This design was run with a modified .lib file in place of the original IHP SG13G2 PDK's. Gate delays, capacitances and power were changed (see the excerpt below), so these are not the results of the original IHP SG13G2. The PDK's .lef, .gds and wire RC files are unchanged.

`src/rtl/sad_scan_counter_if.sv`:
```
// Handshake and index bus between a SAD search controller and sad_scan_counter.
// The abort wire exists only when SAD_SCAN_ABORT_EN is defined.
interface sad_scan_counter_if #(
    parameter int unsigned PIX_W  = 9,
    parameter int unsigned CAND_W = 6
);
    logic              start;
    logic              en;
`ifdef SAD_SCAN_ABORT_EN
    logic              abort;
`endif
    logic [PIX_W-1:0]  pix;
    logic [CAND_W-1:0] cand;
    logic              valid;
    logic              last_pix;
    logic              last;
    logic              busy;
    logic              done;

`ifdef SAD_SCAN_ABORT_EN
    modport master (
        output start, en, abort,
        input  pix, cand, valid, last_pix, last, busy, done
    );
    modport slave (
        input  start, en, abort,
        output pix, cand, valid, last_pix, last, busy, done
    );
`else
    modport master (
        output start, en,
        input  pix, cand, valid, last_pix, last, busy, done
    );
    modport slave (
        input  start, en,
        output pix, cand, valid, last_pix, last, busy, done
    );
`endif
endinterface

```
`src/rtl/sad_scan_counter.sv`:
```
// Two-level scan counter for the SAD datapath: pixel index within a block (inner)
// and candidate index (outer), run under a start/busy/done handshake with stall.
// Define SAD_SCAN_ABORT_EN to add the abort input that cancels a running search.
module sad_scan_counter #(
    parameter int unsigned PIX_W  = 9,
    parameter int unsigned N_PIX  = 256,
    parameter int unsigned CAND_W = 6,
    parameter int unsigned N_CAND = 64
) (
    input logic               clk,
    input logic               rst,
    sad_scan_counter_if.slave bus
);
    // Terminal counts; wrap is by compare so non-power-of-two sizes work.
    localparam logic [PIX_W-1:0]  PixMax  = PIX_W'(N_PIX - 1);
    localparam logic [CAND_W-1:0] CandMax = CAND_W'(N_CAND - 1);

    typedef enum logic [1:0] {StIdle, StRun, StDone} state_t;

    state_t            state;
    logic [PIX_W-1:0]  pix_q;
    logic [CAND_W-1:0] cand_q;

    // State and both counters; rst beats abort beats en beats start.
    always_ff @(posedge clk) begin
        if (rst) begin
            state  <= StIdle;
            pix_q  <= '0;
            cand_q <= '0;
        end else begin
            unique case (state)
                StIdle: begin
                    if (bus.start) begin
                        state  <= StRun;
                        pix_q  <= '0;
                        cand_q <= '0;
                    end
                end
                StRun: begin
`ifdef SAD_SCAN_ABORT_EN
                    if (bus.abort) begin
                        state  <= StIdle;
                        pix_q  <= '0;
                        cand_q <= '0;
                    end else
`endif
                    if (bus.en) begin
                        if (pix_q != PixMax) begin
                            pix_q <= pix_q + 1'b1;
                        end else if (cand_q != CandMax) begin
                            pix_q  <= '0;
                            cand_q <= cand_q + 1'b1;
                        end else begin
                            // Final address consumed: one DONE cycle follows.
                            pix_q  <= '0;
                            cand_q <= '0;
                            state  <= StDone;
                        end
                    end
                end
                StDone: state <= StIdle;
                default: begin
                    state  <= StIdle;
                    pix_q  <= '0;
                    cand_q <= '0;
                end
            endcase
        end
    end

    // Outputs decode straight from the registers; no extra pipeline stage.
    always_comb begin
        bus.pix      = pix_q;
        bus.cand     = cand_q;
        bus.valid    = (state == StRun);
        bus.busy     = (state != StIdle);
        bus.done     = (state == StDone);
        bus.last_pix = bus.valid && (pix_q == PixMax);
        bus.last     = bus.last_pix && (cand_q == CandMax);
    end
endmodule
```
`src/flat_wrapper.sv`:
```
// flat-port wrapper written by rule: the top's interface ports become plain ports
module sad_scan_counter_flat 
#(
    parameter int unsigned PIX_W  = 9,
    parameter int unsigned N_PIX  = 256,
    parameter int unsigned CAND_W = 6,
    parameter int unsigned N_CAND = 64
)
  (clk, rst, bus_start, bus_en, bus_pix, bus_cand, bus_valid, bus_last_pix, bus_last, bus_busy, bus_done);
  sad_scan_counter_if #(.PIX_W(PIX_W), .CAND_W(CAND_W)) bus_i ();
  input logic clk;
  input logic rst;
  input wire logic [$bits(bus_i.start)-1:0] bus_start;
  input wire logic [$bits(bus_i.en)-1:0] bus_en;
  output wire logic [$bits(bus_i.pix)-1:0] bus_pix;
  output wire logic [$bits(bus_i.cand)-1:0] bus_cand;
  output wire logic [$bits(bus_i.valid)-1:0] bus_valid;
  output wire logic [$bits(bus_i.last_pix)-1:0] bus_last_pix;
  output wire logic [$bits(bus_i.last)-1:0] bus_last;
  output wire logic [$bits(bus_i.busy)-1:0] bus_busy;
  output wire logic [$bits(bus_i.done)-1:0] bus_done;
  assign bus_i.start = bus_start;
  assign bus_i.en = bus_en;
  assign bus_pix = bus_i.pix;
  assign bus_cand = bus_i.cand;
  assign bus_valid = bus_i.valid;
  assign bus_last_pix = bus_i.last_pix;
  assign bus_last = bus_i.last;
  assign bus_busy = bus_i.busy;
  assign bus_done = bus_i.done;
  sad_scan_counter #(.PIX_W(PIX_W), .N_PIX(N_PIX), .CAND_W(CAND_W), .N_CAND(N_CAND)) u_core (.clk(clk), .rst(rst), .bus(bus_i));
endmodule
```
`config.mk`:
```
export PLATFORM = ihp-sg13g2
export DESIGN_NAME = sad_scan_counter_flat
export DESIGN_NICKNAME = d
export VERILOG_FILES = /design/src/rtl/sad_scan_counter_if.sv /design/src/rtl/sad_scan_counter.sv /design/src/flat_wrapper.sv
export SDC_FILE = /design/constraint.sdc
export NUM_CORES = 1
export LEC_CHECK = 0
export BUFFER_PORTS_ARGS = -buffer_cell sg13g2_buf_4
export CORE_AREA = 18 18 84 87
export CTS_CLUSTER_DIAMETER = 80
export CTS_CLUSTER_SIZE = 8
export DETAILED_ROUTE_END_ITERATION = 12
export DIE_AREA = 0 0 102 105
export LIB_FILES = /design/modified/sg13g2_stdcell_typ_1p20V_25C.lib
export PLACE_DENSITY = 0.7
export SKIP_LAST_GASP = 1
export SLEW_MARGIN = 5
export SYNTH_ARGS = -nofsm -noshare
export SYNTH_HDL_FRONTEND = slang
export SYNTH_SLANG_ARGS = --single-unit
```
`constraint.sdc`:
```
create_clock -name clk -period 1.3 [get_ports clk]
set_clock_uncertainty 0.2 [all_clocks]
set_input_delay 0.13 -clock clk [delete_from_list [all_inputs] [get_ports clk]]
set_output_delay 0.13 -clock clk [all_outputs]
set_load 0.01 [all_outputs]
```
`ihp-sg13g2_excerpts/config.mk`:
```
# Excerpt of ihp-sg13g2/config.mk
# The design's config.mk overrides what is set with ?=.
export DONT_USE_CELLS += \
sg13g2_lgcp_1 \
sg13g2_sighold \
sg13g2_slgcp_1 \
sg13g2_dfrbp_2
export MIN_ROUTING_LAYER    ?= Metal2
export MAX_ROUTING_LAYER    ?= Metal5
```
`ihp-sg13g2_excerpts/tech.lef`:
```
# Excerpt of ihp-sg13g2/lef/sg13g2_tech.lef
LAYER Metal2
  TYPE ROUTING ;
  DIRECTION VERTICAL ;
  PITCH 0.48 ;
  WIDTH 0.20 ;
END Metal2
LAYER Metal3
  TYPE ROUTING ;
  DIRECTION HORIZONTAL ;
  PITCH 0.42 ;
  WIDTH 0.20 ;
END Metal3
LAYER Metal4
  TYPE ROUTING ;
  DIRECTION VERTICAL ;
  PITCH 0.48 ;
  WIDTH 0.20 ;
END Metal4
LAYER Metal5
  TYPE ROUTING ;
  DIRECTION HORIZONTAL ;
  PITCH 0.42 ;
  WIDTH 0.20 ;
END Metal5
# Excerpt of ihp-sg13g2/lef/sg13g2_stdcell.lef
SITE CoreSite
  CLASS CORE ;
  SIZE 0.48 BY 3.78 ;
END CoreSite
```
`ihp-sg13g2_excerpts/setRC.tcl`:
```
# Excerpt of ihp-sg13g2/setRC.tcl
# kohm/um and pF/um, for estimates until the routed wires are extracted.
set_layer_rc -layer Metal2 -resistance 2.53519E-03 -capacitance 1.69121E-04
set_layer_rc -layer Metal3 -resistance 1.54329E-03 -capacitance 1.82832E-04
set_layer_rc -layer Metal4 -resistance 6.31424E-04 -capacitance 1.66454E-04
set_layer_rc -layer Metal5 -resistance 6.84051E-04 -capacitance 8.57431E-05
set_wire_rc -signal -resistance 2.07259E-03 -capacitance 1.73072E-04
set_wire_rc -clock -resistance 2.48603E-03 -capacitance 1.44812E-04
```
`ihp-sg13g2_excerpts/modified/cells.lib`:
```
/* Modified .lib (not the original IHP SG13G2 values) */
/* Excerpt of the modified library that the flow read. It holds, for a selection of cell families,
   the type with the most total area after synthesis (run 1). Some cells of the worst setup path
   after layout (run 1) are included. Some of that path's arcs have their delay table, with only the
   index points near the path's slews and loads. Further tables are examples, with their first few
   index points only. Everything else is left out. */
/* /design/modified/sg13g2_stdcell_typ_1p20V_25C.lib (modified) */
library (sg13g2_stdcell_typ_1p20V_25C) {
  delay_model : table_lookup;
  capacitive_load_unit (1,pf);
  leakage_power_unit : "1pW";
  time_unit : "1ns";
  voltage_unit : "1V";
  nom_voltage : 1.2;
  power_lut_template (POWER_7x7ds1) {
    variable_1 : input_transition_time;
    variable_2 : total_output_net_capacitance;
  }
  lu_table_template (TIMING_DELAY_7x7ds1) {
    variable_1 : input_net_transition;
    variable_2 : total_output_net_capacitance;
  }
  power_lut_template (passive_POWER_7x1ds1) {
    variable_1 : input_transition_time;
  }
  cell (sg13g2_a21o_1) {
    area : 12.7008;
    cell_leakage_power : 117.139;
    pin (X) {
      direction : "output";
      function : "((A1*A2)+B1)";
      timing () {
        related_pin : "A1";
        timing_sense : positive_unate;
        timing_type : combinational;
        cell_rise (TIMING_DELAY_7x7ds1) {
          index_1 ("0.0186, 0.0966, 0.174");
          index_2 ("0.001, 0.0234");
          values ( \
            "0.0807687, 0.15146", \
            "0.116643, 0.187459", \
            "0.142067, 0.214006" \
          );
        }
      }
      internal_power () {
        related_pin : "B1";
        rise_power (POWER_7x7ds1) {
          index_1 ("0.0186, 0.0966, 0.174");
          index_2 ("0.001, 0.0234");
          values ( \
            "0.00798356, 0.00851513", \
            "0.00752877, 0.00797991", \
            "0.00753782, 0.00783826" \
          );
        }
      }
    }
    pin (A1) {
      direction : "input";
      capacitance : 0.00279911;
    }
    pin (A2) {
      direction : "input";
      capacitance : 0.00289156;
    }
    pin (B1) {
      direction : "input";
      capacitance : 0.00271058;
    }
  }
  cell (sg13g2_and4_1) {
    area : 14.5152;
    cell_leakage_power : 126.084;
    pin (X) {
      direction : "output";
      function : "(A*B*C*D)";
      timing () {
        related_pin : "A";
        timing_sense : positive_unate;
        timing_type : combinational;
        cell_rise (TIMING_DELAY_7x7ds1) {
          index_1 ("0.0186, 0.0966, 0.174");
          index_2 ("0.001, 0.0234, 0.039");
          values ( \
            "0.0887507, 0.153387, 0.18893", \
            "0.112211, 0.177382, 0.212862", \
            "0.131372, 0.197258, 0.232974" \
          );
        }
      }
    }
    pin (A) {
      direction : "input";
      capacitance : 0.00244086;
    }
    pin (B) {
      direction : "input";
      capacitance : 0.00257066;
    }
    pin (C) {
      direction : "input";
      capacitance : 0.00256593;
    }
    pin (D) {
      direction : "input";
      capacitance : 0.00257412;
    }
  }
  cell (sg13g2_buf_2) {
    area : 9.072;
    cell_leakage_power : 161.575;
    pin (X) {
      direction : "output";
      function : "A";
    }
    pin (A) {
      direction : "input";
      capacitance : 0.00348362;
    }
  }
  cell (sg13g2_buf_4) {
    area : 14.5152;
    pin (X) {
      direction : "output";
      function : "A";
      timing () {
        related_pin : "A";
        timing_sense : positive_unate;
        timing_type : combinational;
        cell_rise (TIMING_DELAY_7x7ds1) {
          index_1 ("0.0186, 0.0966, 0.174");
          index_2 ("0.001, 0.0936");
          values ( \
            "0.0496039, 0.10253", \
            "0.0787934, 0.132548", \
            "0.0994483, 0.154934" \
          );
        }
      }
    }
    pin (A) {
      direction : "input";
      capacitance : 0.00492386;
    }
  }
  cell (sg13g2_dfrbpq_1) {
    area : 48.9888;
    cell_leakage_power : 352.256;
    pin (Q) {
      direction : "output";
      function : "IQ";
      timing () {
        related_pin : "CLK";
        timing_sense : non_unate;
        timing_type : rising_edge;
        cell_rise (TIMING_DELAY_7x7ds1) {
          index_1 ("0.0186, 0.0966, 0.174");
          index_2 ("0.0234, 0.039, 0.0648");
          values ( \
            "0.144011, 0.172167, 0.218882", \
            "0.168806, 0.197037, 0.24352", \
            "0.185413, 0.213636, 0.260112" \
          );
        }
      }
    }
    pin (CLK) {
      direction : "input";
      capacitance : 0.00279738;
      internal_power () {
        rise_power (passive_POWER_7x1ds1) {
          index_1 ("0.0186, 0.0966");
          values ( \
            "0.0159074, 0.0153511" \
          );
        }
      }
    }
    pin (D) {
      direction : "input";
      capacitance : 0.00143382;
    }
    pin (RESET_B) {
      direction : "input";
      capacitance : 0.00513753;
    }
    ff (IQ,IQN) {
      clear : "RESET_B'";
      clocked_on : "CLK";
      next_state : "D";
    }
  }
  cell (sg13g2_inv_1) {
    area : 5.4432;
    cell_leakage_power : 59.223;
    pin (Y) {
      direction : "output";
      function : "!(A)";
      timing () {
        related_pin : "A";
        timing_sense : negative_unate;
        timing_type : combinational;
        cell_rise (TIMING_DELAY_7x7ds1) {
          index_1 ("0.0186, 0.0966");
          index_2 ("0.001, 0.0234");
          values ( \
            "0.0183026, 0.0755582", \
            "0.0354517, 0.113367" \
          );
        }
      }
    }
    pin (A) {
      direction : "input";
      capacitance : 0.00306817;
    }
  }
  cell (sg13g2_nand3_1) {
    area : 9.072;
    cell_leakage_power : 97.647;
    pin (Y) {
      direction : "output";
      function : "!(A*B*C)";
      internal_power () {
        related_pin : "C";
        rise_power (POWER_7x7ds1) {
          index_1 ("0.0186, 0.0966, 0.174");
          index_2 ("0.001, 0.0234");
          values ( \
            "0.00265434, 0.00266779", \
            "0.00241473, 0.00254738", \
            "0.00248232, 0.00248372" \
          );
        }
      }
    }
    pin (A) {
      direction : "input";
      capacitance : 0.00276458;
    }
    pin (B) {
      direction : "input";
      capacitance : 0.00288911;
    }
    pin (C) {
      direction : "input";
      capacitance : 0.00286;
    }
  }
  cell (sg13g2_nand4_1) {
    area : 10.8864;
    pin (Y) {
      direction : "output";
      function : "!(A*B*C*D)";
      timing () {
        related_pin : "C";
        timing_sense : negative_unate;
        timing_type : combinational;
        cell_fall (TIMING_DELAY_7x7ds1) {
          index_1 ("0.0186, 0.0966");
          index_2 ("0.001, 0.0234, 0.039");
          values ( \
            "0.068895, 0.223689, 0.33027", \
            "0.0912108, 0.249779, 0.356723" \
          );
        }
      }
    }
    pin (A) {
      direction : "input";
      capacitance : 0.00275619;
    }
    pin (B) {
      direction : "input";
      capacitance : 0.00288993;
    }
    pin (C) {
      direction : "input";
      capacitance : 0.00290791;
    }
    pin (D) {
      direction : "input";
      capacitance : 0.00287937;
    }
  }
  cell (sg13g2_nor2_1) {
    area : 7.2576;
    cell_leakage_power : 44.7787;
    pin (Y) {
      direction : "output";
      function : "!(A+B)";
    }
    pin (A) {
      direction : "input";
      capacitance : 0.00331434;
    }
    pin (B) {
      direction : "input";
      capacitance : 0.00318178;
    }
  }
  cell (sg13g2_nor2_2) {
    area : 10.8864;
    pin (Y) {
      direction : "output";
      function : "!(A+B)";
      timing () {
        related_pin : "B";
        timing_sense : negative_unate;
        timing_type : combinational;
        cell_rise (TIMING_DELAY_7x7ds1) {
          index_1 ("0.0186, 0.0966");
          index_2 ("0.001, 0.0234");
          values ( \
            "0.0347882, 0.111235", \
            "0.0577751, 0.149231" \
          );
        }
      }
    }
    pin (A) {
      direction : "input";
      capacitance : 0.00632562;
    }
    pin (B) {
      direction : "input";
      capacitance : 0.00610871;
    }
  }
  cell (sg13g2_o21ai_1) {
    area : 9.072;
    cell_leakage_power : 87.3816;
    pin (Y) {
      direction : "output";
      function : "!((A1+A2)*B1)";
      timing () {
        related_pin : "A1";
        timing_sense : negative_unate;
        timing_type : combinational;
        cell_rise (TIMING_DELAY_7x7ds1) {
          index_1 ("0.0186, 0.0966, 0.174");
          index_2 ("0.001, 0.0234, 0.039");
          values ( \
            "0.0521364, 0.174429, 0.258168", \
            "0.0743717, 0.199705, 0.283664", \
            "0.0888295, 0.221337, 0.305603" \
          );
        }
      }
    }
    pin (A1) {
      direction : "input";
      capacitance : 0.00323669;
    }
    pin (A2) {
      direction : "input";
      capacitance : 0.00320698;
    }
    pin (B1) {
      direction : "input";
      capacitance : 0.00308124;
    }
  }
  cell (sg13g2_or4_1) {
    area : 14.5152;
    cell_leakage_power : 63.2956;
    pin (X) {
      direction : "output";
      function : "(A+B+C+D)";
      timing () {
        related_pin : "A";
        timing_sense : positive_unate;
        timing_type : combinational;
        cell_fall (TIMING_DELAY_7x7ds1) {
          index_1 ("0.0186, 0.0966");
          index_2 ("0.001, 0.0234, 0.039");
          values ( \
            "0.119248, 0.174907, 0.201187", \
            "0.136006, 0.191652, 0.218392" \
          );
        }
      }
      timing () {
        related_pin : "D";
        timing_sense : positive_unate;
        timing_type : combinational;
        cell_fall (TIMING_DELAY_7x7ds1) {
          index_1 ("0.0186, 0.0966");
          index_2 ("0.001, 0.0234");
          values ( \
            "0.0900589, 0.145561", \
            "0.106609, 0.162337" \
          );
        }
      }
    }
    pin (A) {
      direction : "input";
      capacitance : 0.00263961;
    }
    pin (B) {
      direction : "input";
      capacitance : 0.00254709;
    }
    pin (C) {
      direction : "input";
      capacitance : 0.00251368;
    }
    pin (D) {
      direction : "input";
      capacitance : 0.00242994;
    }
  }
  cell (sg13g2_tiehi) {
    area : 7.2576;
    cell_leakage_power : 64.4534;
    pin (L_HI) {
      direction : "output";
      function : "1";
    }
  }
}
```
(results with the modified .lib)
-- Word level (Yosys, flattened, before mapping)
Index checks and enable logic that the tools add are counted.
- register bits after elaboration: 17
- word-level logic and storage cells: 37
- reduce and logical (&&, ||, !) cells: 7
- eq/ne operators: 10
- add/subtract/negate cells: 2
- mux-type cells: 14
- bitwise operators: 1
- operator list (operator ; number):
    $mux 9 ; 3
    $pmux 9 s3 ; 1
    $mux 6 ; 4
    $pmux 6 s3 ; 1
    $add 9x1->9 const B ; 1
    $eq 9x8->1 const B ; 1
    $ne 9x8->1 const B ; 1
    $mux 2 ; 4
    $ne 2x2->1 const B ; 4
    $reduce_and 4->1 ; 2
    $add 6x1->6 const B ; 1
    $eq 6x6->1 const B ; 1
    $ne 6x6->1 const B ; 1
    $pmux 2 s2 ; 1
    $reduce_and 3->1 ; 1
    $eq 2x1->1 const B ; 1
    $eq 2x2->1 const B ; 1
    $logic_and 1x1->1 ; 2
    $logic_not 2->1 ; 1
    $reduce_bool 2->1 ; 1
    $not 1->1 ; 1

-- Logic depth before layout (Yosys ltp)
Gate-level depths: netlist (run 1).
- word-level depth: 5
- mapped depth: 6
- depth with buffers taken out: 5

-- Worst setup path after synthesis (run 1)
OpenSTA, ideal clock, no wires.
- path type: reg2reg
- start: register u_core.state[0]
- end: register u_core.cand_q[3], in the netlist u_core.bus.cand[3]
- path slack: 0.257 ns
- cell stages (with the launch flop): 5
- arrival: 0.767 ns
- setup time: 0.076 ns
- data required time: 1.024 ns
- clock period less this slack: 1.043 ns
- path buffers: 0
- cells stage by stage: dfrbpq_1 nor2_2 a221oi_1 a21o_1 a21o_1
- longest elaborated chain between the ends: 3
- elaborated cells on any way between the ends: 9
- classes of those cells: eq/ne: 5; mux: 1; bitwise: 1; reduce/logical: 2
- RTL lines (what ; line ; source):
    from (decl) ; sad_scan_counter.sv:20 ; state_t state;
    from (signal assigned) ; sad_scan_counter.sv:27 ; state <= StIdle;
    from (signal assigned) ; sad_scan_counter.sv:34 ; state <= StRun;
    from (signal assigned) ; sad_scan_counter.sv:57 ; state <= StDone;
    $eq 2x1->1, or another cell as far along ; sad_scan_counter.sv:31 ; unique case (state)
    $ne 2x2->1 (no source line) / $not 1->1 (equally long branches) ; - ;
    $reduce_and 4->1 (no source line) ; - ;
    to (signal assigned) ; sad_scan_counter.sv:52 ; cand_q <= cand_q + 1'b1;
    to (decl) ; sad_scan_counter.sv:22 ; logic [CAND_W-1:0] cand_q;
Several ways; a longest one is shown, not always the timed one.
A chain may end at the register's enable or synchronous reset.

-- Final worst setup path (run 1)
- start: register u_core.pix_q[5], in the netlist u_core.bus.pix[5]
- end: output bus_last
- longest elaborated chain between the ends: 3
- RTL lines (what ; line ; source):
    from (decl) ; sad_scan_counter.sv:21 ; logic [PIX_W-1:0] pix_q;
    from (signal assigned) ; sad_scan_counter.sv:49 ; pix_q <= pix_q + 1'b1;
    $eq 9x8->1 ; sad_scan_counter.sv:78 ; bus.last_pix = bus.valid && (pix_q == PixMax);
    $logic_and 1x1->1 ; sad_scan_counter.sv:78 ;
    $logic_and 1x1->1 ; sad_scan_counter.sv:79 ; bus.last = bus.last_pix && (cand_q == CandMax);
    to (decl) ; flat_wrapper.sv:19 ; output wire logic [$bits(bus_i.last)-1:0] bus_last;
No other way between the ends.

-- Cells and area after synthesis (run 1), for the excerpt's cell types
- cells by type (cell ; number ; area (µm²)):
    dfrbpq_1 ; 17 ; 832.8
    a21o_1 ; 8 ; 101.6
    nand3_1 ; 10 ; 90.7
    nor2_1 ; 12 ; 87.1
    or4_1 ; 5 ; 72.6
    nand4_1 ; 5 ; 54.4
    o21ai_1 ; 6 ; 54.4
    inv_1 ; 8 ; 43.5
    buf_2 ; 3 ; 27.2
    nor2_2 ; 2 ; 21.8
    and4_1 ; 1 ; 14.5
    tiehi ; 1 ; 7.3
    other types (15) ; 46 ; 455.3
    total ; 124 ; 1863.2

-- Worst setup path after layout (run 1), arc by arc
Loads are pin plus wire capacitance. Wire resistance can move a delay away from a plain table lookup.
- path type: reg2out
- clock arrival at the launching flip-flop: 0.1267 ns
- arcs (cell ; timing arc ; edge in and out ; input wire delay (ns) ; input slew (ns) ; fanout ; load capacitance (pF) ; arc delay (ns)):
    dfrbpq_1 ; CLK -> Q ; rise -> rise ; 0.0000 ; 0.0354 ; 6 ; 0.0289 ; 0.1590
    nand4_1 ; C -> Y ; rise -> fall ; 0.0004 ; 0.0800 ; 1 ; 0.0044 ; 0.1103
    buf_2 ; A -> X ; fall -> fall ; 0.0000 ; 0.0807 ; 3 ; 0.0132 ; 0.0746
    or4_1 ; A -> X ; fall -> fall ; 0.0002 ; 0.0238 ; 3 ; 0.0104 ; 0.1436
    or4_1 ; D -> X ; fall -> fall ; 0.0001 ; 0.0412 ; 2 ; 0.0106 ; 0.1186
    nor2_2 ; B -> Y ; fall -> rise ; 0.0001 ; 0.0415 ; 1 ; 0.0073 ; 0.0643
    buf_4 ; A -> X ; rise -> rise ; 0.0001 ; 0.0584 ; 1 ; 0.0137 ; 0.0718
- arrival: 0.8699 ns
- data required time: 0.9700 ns
- path slack: 0.1001 ns

(results with the modified .lib)
==> results of run 1 <==
[synth_stat cells (all sizes together)]
library cell,count,share of area (%)
nand2b,4,2.2
and2,1,0.49
nand2,5,1.9
inv,8,2.3
nand4,5,2.9
tiehi,1,0.39
nor4,3,1.8
and4,1,0.78
or4,5,3.9
dfrbpq,17,45
nor2b,3,1.5
a221oi,1,0.78
buf,4,1.9
nand3,10,4.9
a22oi,4,2.3
a21oi,10,4.9
a21o,8,5.5
or3,3,2.0
and3,1,0.68
nor2,14,5.8
o21ai,6,2.9
or2,1,0.49
nor3,6,2.9
nand3b,3,2.0
[layer usage]
layer	vias up	GRT usage [%]	wire length [um]
Metal1	565	-	-
Metal2	481	15.1	2130
Metal3	28	7.78	1650
Metal4	0	0	101
Metal5	-	0	0
[cells by family after synthesis]
group                  count (synthesis)  share of synthesized area, %
AO/OA/AOI/OAI                         29                          16.4
buffers and inverters                 12                          4.19
flip-flops                            17                          44.7
other                                  1                         0.390
AND/OR/NAND/NOR                       65                          34.4
[cell usage in the layout, fill, tap and decap left out, types with 4 or more instances in the layout]
master / netlist / final
a21o_1: 8 / 8
o21ai_1: 6 / 6
inv_1: 8 / 8
a21oi_1: 10 / 10
nand4_1: 5 / 5
nand2_1: 5 / 5
a22oi_1: 4 / 4
nor3_1: 6 / 6
or4_1: 5 / 5
buf_4: 0 / 23
nand3_1: 10 / 10
buf_1: 1 / 15
tiehi: 1 / 17
nor2_1: 12 / 11
dfrbpq_1: 17 / 17
buf_2: 3 / 6
[where the power goes]
group / total, mW / switching, mW / internal [mW]
Sequential: 1.04 / 0.00772 / 1.03
Combinational: 0.111 / 0.0506 / 0.0606
Clock: 0.307 / 0.122 / 0.185
Total: 1.46 / 0.181 / 1.28
[how the worst min path moves through the flow]
stage / from / slack, ps / cells after the start / end
2_1_floorplan: u_core.bus.pix[8]$_SDFFE_PP0P_ / 20 / 2 / u_core.bus.pix[8]$_SDFFE_PP0P_
3_3_place_gp: u_core.bus.pix[8]$_SDFFE_PP0P_ / 30 / 2 / u_core.bus.pix[8]$_SDFFE_PP0P_
3_5_place_dp: u_core.bus.pix[8]$_SDFFE_PP0P_ / 30 / 2 / u_core.bus.pix[8]$_SDFFE_PP0P_
4_1_cts: u_core.bus.pix[8]$_SDFFE_PP0P_ / 40 / 2 / u_core.bus.pix[8]$_SDFFE_PP0P_
5_1_grt: u_core.bus.pix[8]$_SDFFE_PP0P_ / 60 / 2 / u_core.bus.pix[8]$_SDFFE_PP0P_
6_report: u_core.bus.pix[8]$_SDFFE_PP0P_ / 30 / 2 / u_core.bus.pix[8]$_SDFFE_PP0P_
[cell type report]
class                      instances  area [um2]  share of cell area, %
timing repair buffer              39         479                   19.2
inverter                           8        43.5                   1.75
multi-input combinational         94         949                   38.0
clock buffer                       8        67.1                   2.69
sequential                        17         833                   33.4
tie                               17         123                   4.95
[flip-flops by register name, summed over array words and instances, names as in the netlist]
name             count
u_core.bus.pix       9
u_core.bus.cand      6
u_core.state         2
[critical path: cells and delay by family, from the launching register on]
kind | cells | cell delay [ps]
buffers and inverters | 2 | 140
AND/OR/NAND/NOR | 4 | 430
flip-flops | 1 | 160
[through the flow]
stage	cells	total power [mW]	area (um2)
floorplan	140	1.10	1980
CTS	179	1.47	2460
global placement	168	1.15	2340
detailed placement	168	1.15	2340
global route	183	1.50	2490
finish	183	1.46	2490
[repair_timing]
item / CTS / global route
hold endpoints to repair: 3 / 0
gates resized for setup: 0 / 1
endpoints found under the setup margin: 0 / 1
setup buffers: 0 / 4
hold buffers: 3 / 0
==> flow_summary.ini, run 1 <==
[sta]
timing.final.ws_setup_ps = 100
slew_viol_final = 0
holdWs_ps = 31.0
tightest_slew_ps = 308
timing.fmax_mhz = 833
fanout_violations = 0
slew_headroom_pct = 87.7
period_share_pct = 92.3
grt_setup_unrepaired = no
setup_tns_ps = 0
setup_viol = 0
hold_violations = 0
fin_crit_ps = 1200

[grt]
gr-total-overflow = 0
grt_pass1_vias = 1046
antenna_found_initial = 0
grt_pass1_wl_um = 6390
grt_max_degree = 9
track_usage_pct = 5.44

[routing]
drc_errors = 0
wl_per_cell_um = 21.2
drtIter0Drc = 115
firstDrtPassIters = 4
via_per_inst = 5.87
routed_wl_um = 3890
vias = 1074
antenna_left = 0

[setup_path]
cp_slowest_cell = dfrbpq_1
critical_path_required_ps = 970
cp-end-kind = primary output
startpoint_type = register
endpoint = bus_last
regToRegSetupSlack_ps = 180
path_class = register to primary output
critPathLaunch = u_core.bus.pix[5]$_SDFFE_PP0P_
critPathMaxFanout = 6
cp_cell_sequence = nand4_1 > buf_2 > or4_1 > or4_1 > nor2_2 > buf_4
r2r_start = u_core.bus.pix[5]$_SDFFE_PP0P_
slowest_delay_ps = 160
cpMostUsedCell = or4_1
r2r-end = u_core.bus.cand[4]$_SDFFE_PP0P_
reg2reg_depth = 6
cp.arrival_ps = 870

[floorplanning]
dieHeight_um = 105
fp.dieW_um = 102
core_area_um2 = 4470
num_tap_cells = 0
ioPinCount = 24
start_util_pct = 41.6
dieArea_um2 = 10700
row_count = 18

[cells_and_area]
diodes = 0
fin_nets = 186
layout-drive-gt1-share_pct = 18.0
fillerInstances = 268
fin_util_pct = 55.8
synthToLayoutAreaGrowth_pct = 33.9

[place]
dp_slack_ps = 182
dpl.hpwl_um = 3000
port_buffers = 23
place.gp.congestion = 0.495

[clock_tree]
clk_pin_slew_ps = 40
numCtsBuffers = 5
max-clock-path-buffers = 2
tritoncts = built
cts_root_buffer = buf_2
h-tree-depth = 2
cts_sinks = 17
clk_latency_ps = 130

[synthesis]
synth.distinct_cells = 27
synth_area_um2 = 1860
ys_ff_latch = 17
synth_area_per_cell_um2 = 15.0
ys_seq_area_share_pct = 44.7
postSynthCellCount = 124
yosysWarnings = 1

[pwr]
cellLeakagePower_nw = 138
powerDensity_nw_per_um2 = 585
vdd_drop_max_v = 0.00352

[outcome]
outcome = finished clean

[worst_hold_path]
min_path_type = register to register

[job]
drv_cap = 0
Power figures use the tool's default switching activity.
==> run 2, diff against run 1 <==
==> constraint.sdc (replaced) <==
create_clock -name clk -period 1.12 [get_ports clk]
set_clock_uncertainty 0.2 [all_clocks]
set_input_delay 0.112 -clock clk [delete_from_list [all_inputs] [get_ports clk]]
set_output_delay 0.112 -clock clk [all_outputs]
set_load 0.01 [all_outputs]
(results with the modified .lib)
==> flow_summary.ini, run 2 (synthesized netlist as in run 1, its figures left out) <==
[cells_and_area]
fin_util_pct = 59.1
final_area_um2 = 2640
layout_common_cells = buf_1, buf_4, tiehi
layout-drive-gt1-share_pct = 23.2
layout_commonest_cell = buf_1
fin_nets = 201
synthToLayoutAreaGrowth_pct = 41.9
diodes = 0
largest_register_ffs = 9

[worst_hold_path]
holdCritStartpoint = u_core.bus.pix[2]$_SDFFE_PP0P_
min_path_type = register to register
whs_endpoint = u_core.bus.pix[2]$_SDFFE_PP0P_
min_path_cells = 2

[sta]
holdWs_ps = 38.3
slew_headroom_pct = 91.9
setup_viol = 0
hold_violations = 0
setup_tns_ps = 0
timing.fmax_mhz = 907
period_share_pct = 98.5
tightest_slew_ps = 202
slew_viol_final = 0
fin_crit_ps = 1100
grt_setup_unrepaired = yes
timing.final.ws_setup_ps = 17.3
fanout_violations = 0

[place]
port_buffers = 23
dp_slack_ps = 38.4
place.gp.congestion = 0.499
dpl.hpwl_um = 2970
dpl_cell_area_um2 = 2380

[setup_path]
cp.arrival_ps = 790
cp_slowest_cell = dfrbpq_2
regToRegSetupSlack_ps = 80
cp_cell_sequence = nand4_1 > or4_1 > or4_1 > nor2_2 > buf_4
path_class = register to primary output
critPathMaxFanout = 5
startpoint_type = register
slowest_delay_ps = 140
cpMostUsedCell = or4_1
cp-end-kind = primary output
r2r_start = u_core.bus.pix[1]$_SDFFE_PP0P_
reg2reg_depth = 5
r2r-end = u_core.bus.cand[3]$_SDFFE_PP0P_
critical_path_required_ps = 810

[pwr]
vdd_drop_max_v = 0.00479
powerDensity_nw_per_um2 = 651
cellLeakagePower_nw = 128

[grt]
antenna_found_initial = 0
grt_pass1_wl_um = 6550
grt_pass1_vias = 1066
track_usage_pct = 5.57
grt_max_degree = 9
gr-total-overflow = 0

[routing]
routed_wl_um = 4030
wl_metal2_um = 2290
route.metal4.wl_um = 165
wl_metal3_um = 1580
drtIter0Drc = 92
vias = 1122
firstDrtPassIters = 4
wl_per_cell_um = 20.4
routed.top_layer = Metal4
antenna_left = 0
via_per_inst = 5.67
drc_errors = 0

[clock_tree]
clk_latency_ps = 140
clk_pin_slew_ps = 50
max-clock-path-buffers = 2
h-tree-depth = 2
cts_root_buffer = buf_2
cts_sinks = 17
tritoncts = built
numCtsBuffers = 5

[floorplanning]
start_util_pct = 41.6
fp.dieW_um = 102
num_tap_cells = 0
dieHeight_um = 105
dieArea_um2 = 10700
ioPinCount = 24
core_area_um2 = 4470
row_count = 18

[job]
drv_cap = 0

[outcome]
outcome = finished clean
## run 2: changes by cell type in the layout (fill, tap and decap cells not counted)
cell	previous run	this run
nor2b_2	0	1
nor4_1	3	2
buf_4	23	24
buf_1	15	29
nor4_2	0	1
dfrbpq_1	17	7
dfrbpq_2	0	10
nor2b_1	3	2
## run 2: cell type report
type | instances | area (um2)
tie | 17 | 123
clock buffer | 8 | 67.1
multi-input combinational | 94 | 963
timing repair buffer | 54 | 595
inverter | 8 | 43.5
sequential | 17 | 851
fill | 269 | 1830
## run 2: worst max-delay path, delay by kind of cell, from the launching register on
kind | cells | cell delay (ps)
buffers and inverters | 1 | 70
and+or+nand+nor | 4 | 440
DFF | 1 | 140
## run 2: metal layers
metal   global-route usage (%)  vias to the layer above
Metal1                       -                      598
Metal2                    15.8                      491
Metal3                    7.78                       33
Metal4                       0                        0
Metal5                       0                        -
## run 2: repair_timing
item	in CTS	in global routing
hold buffers	3	0
setup endpoints to repair	2	9
resized for setup	9	5
cloned	0	0
setup buffers	2	12
hold endpoints to repair	9	0
pin swaps	5	3
## run 2: worst max path at each step
stage          depth (start not counted)                              end  slack, ps                      startpoint
3_5_place_dp                           5                         bus_last         40  u_core.bus.pix[1]$_SDFFE_PP0P_
5_1_grt                                5                         bus_last        -50  u_core.bus.pix[6]$_SDFFE_PP0P_
6_report                               5                         bus_last         20  u_core.bus.pix[6]$_SDFFE_PP0P_
3_3_place_gp                           5  u_core.bus.cand[4]$_SDFFE_PP0P_         70  u_core.bus.pix[6]$_SDFFE_PP0P_
2_1_floorplan                          4  u_core.bus.cand[3]$_SDFFE_PP0P_         80    u_core.state[0]$_SDFFE_PP0P_
4_1_cts                                5                         bus_last        0.2  u_core.bus.pix[0]$_SDFFE_PP0P_
## run 2: metrics by stage
step                std cells  power [mW]
global placement          173        1.34
CTS                       186        1.72
global route              198        1.77
finish                    198        1.72
floorplan                 140        1.28
detailed placement        173        1.34
## run 2: report_power, final
part | total, mW | internal [mW] | switching (mW)
registers | 1.21 | 1.20 | 0.00821
clock network | 0.374 | 0.215 | 0.158
logic | 0.139 | 0.0791 | 0.0601
==> run 3, diff against run 2 <==
--- a/config.mk
+++ b/config.mk
@@ -6,13 +6,13 @@
 export NUM_CORES = 1
 export LEC_CHECK = 0
 export BUFFER_PORTS_ARGS = -buffer_cell sg13g2_buf_4
-export CORE_AREA = 18 18 84 87
+export CORE_AREA = 18 18 88 91
 export CTS_CLUSTER_DIAMETER = 80
 export CTS_CLUSTER_SIZE = 8
 export DETAILED_ROUTE_END_ITERATION = 12
-export DIE_AREA = 0 0 102 105
+export DIE_AREA = 0 0 106 109
 export LIB_FILES = /design/modified/sg13g2_stdcell_typ_1p20V_25C.lib
-export PLACE_DENSITY = 0.7
+export PLACE_DENSITY = 0.64
 export SKIP_LAST_GASP = 1
 export SLEW_MARGIN = 5
 export SYNTH_ARGS = -nofsm -noshare
(results with the modified .lib)
==> flow_summary.ini, run 3 (synthesized netlist as in run 1, its figures left out) <==
[grt]
gr-total-overflow = 0
grt_pass1_wl_um = 6780
antenna_found_initial = 0
track_usage_pct = 5.36
grt_max_degree = 9
grt_pass1_vias = 1062

[setup_path]
cpMostUsedCell = or4_1
cp.arrival_ps = 820
cp_cell_sequence = nand3_1 > or4_1 > or4_1 > nor2_2 > buf_4
critPathMaxFanout = 7
regToRegSetupSlack_ps = 40
cp-end-kind = primary output
path_class = register to primary output
critical_path_required_ps = 810
reg2reg_depth = 6
startpoint_type = register
slowest_delay_ps = 170
cp_slowest_cell = dfrbpq_1

[sta]
setup_tns_ps = -14.6
grt_setup_unrepaired = yes
fin_crit_ps = 1130
holdWs_ps = 37.5
period_share_pct = 101
setup_viol = 1
slew_viol_final = 0
timing.final.ws_setup_ps = -14.6
hold_violations = 0
slew_headroom_pct = 91.4
timing.fmax_mhz = 881
fanout_violations = 0
tightest_slew_ps = 215

[pwr]
intPower_mw = 1.63
switchingPower_uw = 236
p_comb_share_pct = 7.7
powerDensity_nw_per_um2 = 713
power_frac_clock_pct = 27.6
vdd_drop_max_v = 0.00531
cellLeakagePower_nw = 169
sw_frac_of_total_pct = 12.7
seq_power_share_pct = 64.7

[clock_tree]
clk_latency_ps = 130
max-clock-path-buffers = 2
clk_pin_slew_ps = 30
cts_sinks = 17
cts_root_buffer = buf_4
tritoncts = built
numCtsBuffers = 5
h-tree-depth = 2

[place]
port_buffers = 23
place.gp.congestion = 0.471
dpl.hpwl_um = 3120

[cells_and_area]
fin_nets = 197
diodes = 0
layout_commonest_cell = buf_4
layout-drive-gt1-share_pct = 19.1
largest_register_ffs = 9
synthToLayoutAreaGrowth_pct = 40.5
layout_common_cells = buf_4, buf_1, tiehi
fillerInstances = 298

[job]
drv_cap = 0

[outcome]
violations = setup timing
outcome = complete, but fails checks

[floorplanning]
core_area_um2 = 5000
row_count = 19
dieHeight_um = 109
dieArea_um2 = 11600
num_tap_cells = 0
ioPinCount = 24
start_util_pct = 37.3
fp.dieW_um = 106

[routing]
vias = 1130
via_per_inst = 5.82
drtIter0Drc = 83
firstDrtPassIters = 4
routed_wl_um = 4210
antenna_left = 0
wl_per_cell_um = 21.7
drc_errors = 0

[worst_hold_path]
min_path_type = register to register
min_path_cells = 2
==> run 3: path summary, 6_finish.rpt <==
kind                              startpoint                         endpoint
max reg2reg   u_core.bus.pix[5]$_SDFFE_PP0P_  u_core.bus.cand[3]$_SDFFE_PP0P_
min reg2reg   u_core.bus.pix[8]$_SDFFE_PP0P_   u_core.bus.pix[8]$_SDFFE_PP0P_
min           u_core.bus.pix[8]$_SDFFE_PP0P_   u_core.bus.pix[8]$_SDFFE_PP0P_
max          u_core.bus.cand[0]$_SDFFE_PP0P_                         bus_last
==> run 3: through the flow <==
stage	instance area [um2]	instances	total power, mW	worst slack [ps]	utilization [%]
2_1_floorplan	1980	140	1.28	76.7	-
4_1_cts	2560	189	1.86	-15.0	51.3
3_3_place_gp	2400	175	1.34	63.9	47.9
6_report	2620	194	1.87	-14.6	52.4
5_1_grt	2620	194	1.91	-66.3	52.4
3_5_place_dp	2400	175	1.34	53.5	47.9
==> run 3: repair_timing <==
item                                    CTS  global route
hold buffers                              3             0
gates resized for setup                   1             4
setup buffers                             3             5
pin swaps                                 3             2
endpoints found under the setup margin    2            10
endpoints found under the hold margin     5             0
==> run 3: cell type report <==
type / count / area, um2 / area share [%]
sequential: 17 / 836 / 31.9
inverter: 8 / 43.5 / 1.66
clock buffer: 8 / 94.3 / 3.60
multi-input combinational: 94 / 960 / 36.7
tie: 17 / 123 / 4.71
timing repair buffer: 50 / 561 / 21.4
==> run 3: per-layer routing <==
metal | vias to the layer above | wire (um) | track usage [%]
Metal5 | - | 0 | 0
Metal1 | 588 | - | -
Metal3 | 27 | 1660 | 7.88
Metal4 | 0 | 141 | 0
Metal2 | 515 | 2410 | 14.2
==> run 3: power by group through the flow <==
stage / clock (mW) / combinational [mW] / sequential [mW]
detailed placement: 0 / 0.123 / 1.22
CTS: 0.521 / 0.135 / 1.21
global placement: 0 / 0.120 / 1.22
finish: 0.515 / 0.143 / 1.21
floorplan: 0 / 0.0594 / 1.22
global route: 0.552 / 0.154 / 1.21
==> run 3: worst max-delay path: cells and delay by family (launching register included) <==
family | cells | cell delay, ps
buffers and inverters | 1 | 70
flip-flops | 1 | 170
AND/OR/NAND/NOR | 4 | 450
